$ cat config.mk
export PLATFORM = ihp-sg13g2
export DESIGN_NAME = signed_accumulator
export DESIGN_NICKNAME = d
export VERILOG_FILES = /design/src/rtl/signed_accumulator_pkg.sv /design/src/rtl/signed_acc_lane.sv /design/src/rtl/signed_accumulator.sv
export SDC_FILE = /design/constraint.sdc
export NUM_CORES = 1
export LEC_CHECK = 0
export BUFFER_PORTS_ARGS = -buffer_cell sg13g2_buf_2
export CORE_UTILIZATION = 50
export DETAILED_ROUTE_END_ITERATION = 12
export GPL_ROUTABILITY_DRIVEN = 1
export PLACE_DENSITY = 0.74
export SLEW_MARGIN = 0
export SYNTH_ARGS = -nofsm -noshare
export SYNTH_HDL_FRONTEND = slang
export SYNTH_SLANG_ARGS = --single-unit
$ cat constraint.sdc
create_clock -name clk -period 2.6 [get_ports clk]
set_input_delay 0.13 -clock clk [delete_from_list [all_inputs] [get_ports clk]]
set_output_delay 0.13 -clock clk [all_outputs]
set_load 0.02 [all_outputs]
$ cat src/rtl/signed_accumulator_pkg.sv
// Shared constants and the clamp/wrap helper used by the accumulate and narrowing stages.
package signed_accumulator_pkg;

  localparam string DTYPE_FXP = "FXP";
  localparam string OPT_TRUE  = "TRUE";
  localparam string OPT_FALSE = "FALSE";

  // Working width for intermediate sums: one bit above the widest supported accumulator.
  localparam int MAXW = 65;

  // Fit a sign-extended value into a signed field of the given width, clamping or
  // wrapping on overflow; the result comes back sign-extended to MAXW bits.
  function automatic logic signed [MAXW-1:0] sat_narrow(
    input  logic signed [MAXW-1:0] value,
    input  int                     width,
    input  logic                   sat,
    output logic                   ovf
  );
    logic signed [MAXW-1:0] hi;
    logic signed [MAXW-1:0] lo;
    logic signed [MAXW-1:0] wrapped;
    hi      = (MAXW'(1) <<< (width - 1)) - MAXW'(1);
    lo      = ~hi;
    wrapped = (value <<< (MAXW - width)) >>> (MAXW - width);
    ovf     = (value > hi) || (value < lo);
    if (!ovf) begin
      sat_narrow = value;
    end else if (sat) begin
      sat_narrow = (value > hi) ? hi : lo;
    end else begin
      sat_narrow = wrapped;
    end
  endfunction

endpackage

$ cat src/rtl/signed_acc_lane.sv
// One accumulator lane: accumulate/clear, sticky overflow, narrowing and optional output register.
module signed_acc_lane
  import signed_accumulator_pkg::*;
#(
  parameter string REG_OUTPUT = "TRUE",
  parameter string SATURATE   = "TRUE",
  parameter int    IN_WIDTH   = 20,
  parameter int    ACC_WIDTH  = 32,
  parameter int    OUT_WIDTH  = 32
) (
  input  logic                 clk,
  input  logic                 reset,
  input  logic                 enable,
  input  logic                 in_valid,
  input  logic                 clear,
  input  logic [IN_WIDTH-1:0]  data_in,
  output logic [OUT_WIDTH-1:0] acc_out,
  output logic                 overflow
);

  localparam logic SAT = (SATURATE == OPT_TRUE);

  logic signed [ACC_WIDTH-1:0] acc_q, acc_d;
  logic signed [OUT_WIDTH-1:0] nar_q, nar_d;
  logic signed [MAXW-1:0]      base;
  logic                        ovf_q, ovf_d, add_ovf, nar_ovf;

  // The narrowed value is computed from the next accumulator so its overflow can join
  // the sticky flag in the same cycle as the accumulator overflow.
  always_comb begin
    base    = clear ? '0 : MAXW'(acc_q);
    add_ovf = 1'b0;
    nar_ovf = 1'b0;
    acc_d   = ACC_WIDTH'(sat_narrow(base + MAXW'($signed(data_in)), ACC_WIDTH, SAT, add_ovf));
    nar_d   = OUT_WIDTH'(sat_narrow(MAXW'(acc_d), OUT_WIDTH, SAT, nar_ovf));
    ovf_d   = (ovf_q & ~clear) | add_ovf | nar_ovf;
  end

  always_ff @(posedge clk) begin
    if (reset) begin
      acc_q <= '0;
      nar_q <= '0;
      ovf_q <= 1'b0;
    end else if (enable && in_valid) begin
      acc_q <= acc_d;
      nar_q <= nar_d;
      ovf_q <= ovf_d;
    end else if (enable && clear) begin
      acc_q <= '0;
      nar_q <= '0;
      ovf_q <= 1'b0;
    end
  end

  if (REG_OUTPUT == OPT_TRUE) begin : g_reg_out
    logic [OUT_WIDTH-1:0] out_r;
    logic                 ovf_r;
    always_ff @(posedge clk) begin
      if (reset) begin
        out_r <= '0;
        ovf_r <= 1'b0;
      end else if (enable) begin
        out_r <= nar_q;
        ovf_r <= ovf_q;
      end
    end
    assign acc_out  = out_r;
    assign overflow = ovf_r;
  end else begin : g_direct_out
    assign acc_out  = nar_q;
    assign overflow = ovf_q;
  end

endmodule

$ cat src/rtl/signed_accumulator.sv
// Multi-lane signed accumulator: LANES independent lanes sharing one valid pipeline.
module signed_accumulator
  import signed_accumulator_pkg::*;
#(
  parameter string DTYPE      = "FXP",
  parameter string REG_OUTPUT = "TRUE",
  parameter string SATURATE   = "TRUE",
  parameter int    LANES      = 4,
  parameter int    IN_WIDTH   = 20,
  parameter int    ACC_WIDTH  = 32,
  parameter int    OUT_WIDTH  = 32
) (
  input  logic                       clk,
  input  logic                       reset,
  input  logic                       enable,
  input  logic                       in_valid,
  input  logic                       clear,
  input  logic [LANES*IN_WIDTH-1:0]  data_in,
  output logic [LANES*OUT_WIDTH-1:0] acc_out,
  output logic                       out_valid,
  output logic [LANES-1:0]           overflow
);

  if (DTYPE != DTYPE_FXP) begin : g_bad_dtype
    $error("signed_accumulator: DTYPE must be \"FXP\"");
  end
  if ((REG_OUTPUT != OPT_TRUE && REG_OUTPUT != OPT_FALSE) ||
      (SATURATE != OPT_TRUE && SATURATE != OPT_FALSE)) begin : g_bad_option
    $error("signed_accumulator: REG_OUTPUT and SATURATE must be \"TRUE\" or \"FALSE\"");
  end
  if (LANES < 1 || LANES > 16 || ACC_WIDTH < IN_WIDTH || OUT_WIDTH > ACC_WIDTH ||
      ACC_WIDTH > MAXW - 1 || OUT_WIDTH < 1) begin : g_bad_width
    $error("signed_accumulator: illegal LANES/width combination");
  end

  logic acc_valid;

  always_ff @(posedge clk) begin
    if (reset) begin
      acc_valid <= 1'b0;
    end else if (enable) begin
      acc_valid <= in_valid;
    end
  end

  if (REG_OUTPUT == OPT_TRUE) begin : g_reg_valid
    logic out_valid_r;
    always_ff @(posedge clk) begin
      if (reset) begin
        out_valid_r <= 1'b0;
      end else if (enable) begin
        out_valid_r <= acc_valid;
      end
    end
    assign out_valid = out_valid_r;
  end else begin : g_direct_valid
    assign out_valid = acc_valid;
  end

  for (genvar i = 0; i < LANES; i++) begin : g_lane
    signed_acc_lane #(
      .REG_OUTPUT (REG_OUTPUT),
      .SATURATE   (SATURATE),
      .IN_WIDTH   (IN_WIDTH),
      .ACC_WIDTH  (ACC_WIDTH),
      .OUT_WIDTH  (OUT_WIDTH)
    ) u_lane (
      .clk      (clk),
      .reset    (reset),
      .enable   (enable),
      .in_valid (in_valid),
      .clear    (clear),
      .data_in  (data_in[i*IN_WIDTH +: IN_WIDTH]),
      .acc_out  (acc_out[i*OUT_WIDTH +: OUT_WIDTH]),
      .overflow (overflow[i])
    );
  end

endmodule

==> out/results.tsv, run 1 <==
stage	metric	value	unit
outcome	outcome	finished, final reports clean	
sta	setup_tns	0	ns
clock_network	clock_path_buffers	3	
sta	finClkSkew	0.00639	ns
floorplanning	rows	74	
sta	tightest_slew	0.472	ns
floorplanning	taps	0	
sta	drv_slew	0	
sta	drv_fanout	0	
floorplanning	initial_core_util	0.505	
route	wl_per_cell	25.5	um
power	p_sw_frac	0.215	
route	firstDrtPassIters	6	
synth	netlist_instances	3174	
global_route	gr-usage-all-layers	0.118	
route	vias	23000	
sta	period_needed	2.50	ns
floorplanning	die_w	317	um
route	drt-metal2-wl	46.7	mm
critical_path	worstPathMaxFanout	7	
synth	ys.warnings.count	1	
critical_path	path_cells	a21oi_1 > o21ai_1 > a221oi_1 > a221oi_1 > buf_2 > buf_2 > buf_1 > a21oi_1 > o21ai_1 > o21ai_1 > a22oi_1 > nor3_1 > nor2_1 > or4_1 > nand3_1	
finish	multi_input_area	0.0224	sq mm
finish	nFillCells	4565	
global_route	grt_first_pass_wirelength	145	mm
sta	finalSetupViolCount	0	
clock_network	cts_tree	done	
sta	slew_headroom	0.812	
clock_network	cts_hold_buf	0	
critical_path	crit_type	reg2reg	
floorplanning	die_area	0.100	sq mm
finish	drive_gt1_frac	0.0899	
route	first_iter_violations	2079	
power	leakagePower	2290	nW
clock_network	cts_max_level	3	
finish	seqCellArea	0.0130	sq mm
floorplanning	io_pins	218	
power	pwr-share-clk	0.357	
route	drtAntennaViolNets	0	
floorplanning	die_h	317	um
critical_path	slowest_delay	0.30	ns
route	viasPerCell	6.35	
power	ir_drop	6160	uV
placement	gp_congestion	0.517	
global_route	overflow	0	
critical_path	crit_top_cell	o21ai_1	
clock_network	root_buffer	buf_16	
power	p_seq_frac	0.507	
finish	syn_to_final_growth	13.1	%
synth	ys_seq_area_frac	0.328	
run	drv_cap	0	
route	drcViolationCount	0	
critical_path	start_kind	flip-flop	
sta	finalHoldViolations	0	
placement	port_buffers	217	
synth	synth_seq_cells	266	
synth	syn_area	0.0397	sq mm
clock_network	clk-insertion-delay-late	0.27	ns
global_route	antenna_found_initial	0	
power	power.density	260	mW/mm^2
finish	fin_nets	3706	
finish	diodes	0	
worst_hold_path	min_path_type	in2reg	
finish	fin_area	0.0449	sq mm
route	wl	92.4	mm
clock_network	clk_pin_slew_worst_paths	0.03	ns
critical_path	crit_required	2.75	ns
route	dr_wl_metal4	6.43	mm
power	combPwrFrac	0.135	
sta	fmax	400	MHz
sta	period_share	0.962	
critical_path	cp_slowest_cell	nor3_1	
placement	placed_area	0.0425	sq mm
synth	synth.avg_cell_area	12.5	sq um
global_route	grt_pass1_vias	22000	
placement	dp_hpwl	73.1	mm
floorplanning	core	0.0787	sq mm
critical_path	cp.arrival	2.65	ns
synth	ys_types	38	
critical_path	endpoint_kind	flip-flop	
global_route	grt_max_degree	9	
clock_network	cts_buffers	43	
power	intPower	9.16	mW
clock_network	cts_sinks	266	
route	wl_metal3	39.1	mm
power	netSwitchingPower	2.50	mW
-- layer usage --
metal	vias to the layer above	global-route usage	part of all wire
Metal5	-	0.000173	0.0021
Metal4	31	0.00447	0.070
Metal3	1184	0.178	0.42
Metal2	10300	0.301	0.50
Metal1	11500	-	-
-- cells in the mapped netlist --
| cell type | count | area, sq um |
|---|---|---|
| nor3_1 | 65 | 590 |
| nor2_2 | 3 | 32.7 |
| xnor2_1 | 142 | 2060 |
| buf_8 | 10 | 236 |
| nor4_2 | 2 | 43.5 |
| nand3b_1 | 10 | 127 |
| nand4_1 | 26 | 283 |
| a21oi_2 | 12 | 174 |
| a21o_1 | 45 | 572 |
| nand3_1 | 102 | 925 |
| and2_1 | 50 | 454 |
| or2_1 | 42 | 381 |
| nor2_1 | 239 | 1730 |
| o21ai_1 | 323 | 2930 |
| or4_1 | 9 | 131 |
| nand2b_1 | 37 | 336 |
| nand2_2 | 3 | 32.7 |
| nand2_1 | 530 | 3850 |
| nor2b_1 | 93 | 844 |
| nor3_2 | 3 | 49.0 |
| or3_1 | 10 | 127 |
| and3_1 | 11 | 140 |
| buf_1 | 310 | 2250 |
| a221oi_1 | 69 | 1000 |
| inv_2 | 3 | 21.8 |
| nor4_1 | 34 | 370 |
| inv_1 | 109 | 593 |
| inv_4 | 1 | 10.9 |
| buf_2 | 77 | 699 |
| dfrbpq_1 | 266 | 13000 |
| xor2_1 | 34 | 494 |
| a21o_2 | 1 | 14.5 |
| buf_4 | 34 | 494 |
| tiehi | 1 | 7.26 |
| and4_1 | 10 | 145 |
| a21oi_1 | 349 | 3170 |
| a22oi_1 | 86 | 933 |
| mux2_1 | 23 | 417 |
-- metrics by stage --
stage	cells	utilization	hold WS [ns]	power, mW	setup WS [ns]
floorplan	3439	-	0.268	7.11	0.465
global placement	3562	0.540	0.285	7.44	0.123
detailed placement	3562	0.540	0.293	7.49	0.0607
CTS	3612	0.569	0.0387	11.7	0.0838
global route	3626	0.571	0.0479	12.0	-0.0122
finish	3626	0.571	0.0872	11.7	0.0990
-- critical path: cells and delay by family (launching register included) --
family                 cells  cell delay [ns]
and+or+nand+nor            4             0.70
buffers and inverters      3             0.33
DFF                        1             0.23
AOI/OAI and AO/OA          8             1.12
-- sequential cells by signal (all words and copies together), names as in the netlist --
| signal | count |
|---|---|
| g_lane.u_lane.acc_out | 128 |
| g_lane.u_lane.nar_q | 128 |
| g_lane.u_lane.overflow | 4 |
| g_lane.u_lane.ovf_q | 4 |
| acc_valid | 1 |
| out_valid | 1 |
-- kinds of logic (layout without fill, tap and decap cells) --
family,after synthesis,in the layout,share of synthesized area
buffers and inverters,544,731,0.108
muxes,23,23,0.0105
xor gates and xnor gates,176,176,0.0644
DFF,266,266,0.328
other,1,266,0.000183
AOI/OAI and AO/OA,885,885,0.221
and+or+nand+nor,1279,1279,0.267
-- final timing paths --
kind / from / endpoint / slack (ns) / cells after the start
max: g_lane[1].u_lane.nar_q[3] / g_lane[1].u_lane.nar_q[15] / 0.1 / 15
min: reset / g_lane[3].u_lane.acc_out[20] / 0.09 / 2
max reg2reg: g_lane[1].u_lane.nar_q[3] / g_lane[1].u_lane.nar_q[15] / 0.1 / 15
min reg2reg: g_lane[2].u_lane.ovf_q / g_lane[2].u_lane.overflow / 0.30 / 2
-- placed cells by master, fill, tap and decap left out, types with 2 or more instances in the layout --
master	n
nand2_1	530
a21oi_1	349
o21ai_1	323
buf_1	322
tiehi	266
dfrbpq_1	265
nor2_1	239
buf_2	237
xnor2_1	142
inv_1	109
nand3_1	102
nor2b_1	93
a22oi_1	86
a221oi_1	69
nor3_1	64
and2_1	50
buf_16	50
a21o_1	45
or2_1	42
nand2b_1	37
xor2_1	34
nor4_1	34
nand4_1	26
mux2_1	23
a21oi_2	12
and3_1	11
and4_1	10
or3_1	10
nand3b_1	10
or4_1	9
buf_8	6
nor3_2	4
inv_2	3
nor2_2	3
nand2_2	3
buf_4	3
nor4_2	2
-- power by group through the flow --
stage / clock, mW / sequential, mW / combinational, mW
floorplan: 0 / 5.88 / 1.23
global placement: 0 / 5.95 / 1.49
detailed placement: 0 / 5.96 / 1.54
CTS: 4.21 / 5.91 / 1.55
global route: 4.36 / 5.93 / 1.75
finish: 4.17 / 5.91 / 1.58
-- final cells by class --
type	instances	share of cell area
Clock buffer	50	0.0505
Sequential cell	266	0.290
Inverter	113	0.0139
Tie cell	266	0.0430
Timing Repair Buffer	568	0.104
Multi-Input combinational cell	2363	0.498
-- what timing repair did --
action | CTS | global route
gates resized for setup | 0 | 7
setup endpoints to repair | 0 | 48
setup buffers | 0 | 14
Note: power is estimated with default switching activity, not from simulation.
==> inputs of run 2 (changes only) <==
--- a/config.mk
+++ b/config.mk
@@ -13,4 +13,5 @@
 export SLEW_MARGIN = 0
 export SYNTH_ARGS = -nofsm -noshare
 export SYNTH_HDL_FRONTEND = slang
+export SYNTH_HIERARCHICAL = 1
 export SYNTH_SLANG_ARGS = --single-unit
==> constraint.sdc (replaced) <==
create_clock -name clk -period 3 [get_ports clk]
set_input_delay 0.15 -clock clk [delete_from_list [all_inputs] [get_ports clk]]
set_output_delay 0.15 -clock clk [all_outputs]
set_load 0.02 [all_outputs]
==> run 2 against run 1 <==
  * Area after synthesis grew 2.5%
  * Cell count grew 0.55%
  * Worst setup slack gained 0.39 ns
  * Die area grew 2.2%
  * Register-to-register slack gained 0.39 ns
  * Largest power group unchanged
  * Largest cell class unchanged
  * Clock skew grew 0.0056 ns
  * Global-route usage shrank 0.21 points
  * Sequential cell count is the same
  * Sequential power shrank 14%
==> out/results.tsv, run 2 <==
stage	metric	value	unit
synth	synth.area.top_cells	dfrbpq_1 (32%), a21oi_1 (8.0%), nand2_1 (7.5%)	
sta	rsz0062_at_grt	false	
placement	port_buffers	217	
route	top_layer	Metal5	
synth	ys_seq_area_frac	0.320	
clock_network	clk-insertion-delay-late	0.28	ns
worst_hold_path	min_path_type	in2reg	
finish	fin_cells	3646	
synth	ys_types	36	
floorplanning	taps	0	
route	first_iter_violations	1595	
sta	drv_fanout	0	
synth	ys.flop_type	dfrbpq_1	
synth	synth_seq_cells	266	
critical_path	endpoint_kind	flip-flop	
finish	nFillCells	4725	
sta	finalHoldViolations	0	
synth	post-synth-top-count-cell	nand2_1	
placement	placed_area	0.0432	sq mm
finish	fin_area	0.0455	sq mm
clock_network	clock_path_buffers	3	
floorplanning	die_area	0.103	sq mm
global_route	overflow	0	
clock_network	cts_tree	done	
placement	gp_congestion	0.522	
floorplanning	core	0.0807	sq mm
sta	slew_headroom	0.831	
global_route	grt_pass1_vias	22500	
finish	diodes	0	
clock_network	postCtsSetupBuffers	0	
synth	netlist_instances	3169	
clock_network	clk_pin_slew_worst_paths	0.03	ns
synth	synth.avg_cell_area	12.8	sq um
route	wl_per_cell	25.5	um
route	firstDrtPassIters	6	
global_route	gr-usage-all-layers	0.116	
finish	fin_nets	3726	
power	ir_drop	8010	uV
route	drcViolationCount	0	
global_route	grt_max_degree	9	
route	drtAntennaViolNets	0	
synth	muxShareOfSynthArea	0.00357	
sta	fin_hold_ws	0.143	ns
route	drt-metal2-wl	47.5	mm
route	wl	92.9	mm
finish	layout_common_cells	nand2_1 (418), a21oi_1 (358), o21ai_1 (272), buf_1 (270)	
synth	synth_area_leader_cell	dfrbpq_1	
sta	period_needed	2.51	ns
clock_network	cts_hold_buf	0	
floorplanning	io_pins	218	
sta	setup_tns	0	ns
sta	period_share	0.838	
sta	drv_slew	0	
placement	dp_hpwl	72.4	mm
global_route	antenna_found_initial	0	
synth	syn_area	0.0407	sq mm
floorplanning	die_h	320	um
clock_network	cts_resized	0	
finish	syn_to_final_growth	11.8	%
floorplanning	die_w	320	um
power	leakagePower	2390	nW
clock_network	cts_max_level	3	
sta	tightest_slew	0.423	ns
sta	finalSetupViolCount	0	
clock_network	cts_buffers	43	
synth	synth_top_cell_area_share	0.320	
synth	synth-xor-area-share	0.0585	
global_route	grt_first_pass_wirelength	146	mm
placement	dp.cells	3596	
critical_path	worstPathMaxFanout	8	
sta	fmax	398	MHz
finish	drive_gt1_frac	0.0872	
critical_path	cp.arrival	2.66	ns
synth	synth_comb_area_leader	simple AND/OR/NAND/NOR gates	
sta	finClkSkew	0.0120	ns
critical_path	crit_type	reg2reg	
synth	synth_compound_area_frac	0.207	
synth	ys.warnings.count	7	
route	dr_wl_metal4	4.81	mm
route	wl_metal3	40.4	mm
critical_path	start_kind	flip-flop	
synth	yosys-top-cells-count	nand2_1 (418), a21oi_1 (358), o21ai_1 (272)	
route	vias	23200	
critical_path	crit_required	3.14	ns
run	drv_cap	0	
clock_network	root_buffer	buf_16	
route	viasPerCell	6.36	
outcome	outcome	finished, final reports clean	
floorplanning	initial_core_util	0.504	
power	power.density	221	mW/mm^2
finish	final_common_cell	nand2_1	
clock_network	cts_sinks	266	
floorplanning	rows	75	
synth	yosys.area_share.simple	0.309	
-- run 2: critical path: stages, from the launching register on --
cell,delay (ns)
dfrbpq_1,0.25
or2_2,0.15
and3_1,0.19
nand3_1,0.18
o21ai_1,0.33
a22oi_1,0.21
nand3_1,0.09
a22oi_1,0.23
nor3_2,0.31
buf_1,0.27
a21oi_1,0.07
o21ai_1,0.10
-- run 2: cell families (layout without fill, tap and decap cells) --
logic type,Yosys count,in the layout
AOI/OAI and AO/OA,846,846
xor gates and xnor gates,164,164
buffers and inverters,452,668
DFF,266,266
muxes,8,8
other,5,266
and+or+nand+nor,1428,1428
-- run 2: final cells by class --
cell class	count	area (sq um)	share of cell area
multi-input cells	2446	23500	0.517
clock buffers	50	2270	0.0498
inverters	120	668	0.0147
repair buffers	498	4070	0.0895
flip-flops and latches	266	13000	0.286
tie cells	266	1930	0.0424
-- run 2: power breakdown --
group	internal, mW	switching (mW)
clock network	2.42	1.20
logic	0.496	0.833
registers	5.00	0.106
total	7.92	2.14
-- run 2: worst paths after layout --
| check | start | endpoint | slack [ns] | cells past startpoint |
|---|---|---|---|---|
| setup / recovery | g_lane[0].u_lane/acc_q[5] | g_lane[0].u_lane/acc_q[2] | 0.49 | 11 |
| hold / removal | data_in[50] | g_lane[2].u_lane/acc_q[10] | 0.14 | 3 |
| setup reg to reg | g_lane[0].u_lane/acc_q[5] | g_lane[0].u_lane/acc_q[2] | 0.49 | 11 |
| hold reg to reg | g_lane[0].u_lane/acc_q[8] | g_lane[0].u_lane/acc_out[8] | 0.29 | 2 |
-- run 2: layer usage --
metal,GRT usage,vias up
Metal5,0,-
Metal2,0.287,10600
Metal1,-,11800
Metal3,0.183,795
Metal4,0.00353,21
-- run 2: metrics by stage --
| stage | utilization | total power, mW | setup WS [ns] |
|---|---|---|---|
| 5_1_grt | 0.564 | 10.4 | 0.192 |
| 2_1_floorplan | - | 6.15 | 1.06 |
| 3_3_place_gp | 0.536 | 6.43 | 0.504 |
| 4_1_cts | 0.564 | 10.1 | 0.488 |
| 3_5_place_dp | 0.536 | 6.44 | 0.399 |
| 6_report | 0.564 | 10.1 | 0.486 |
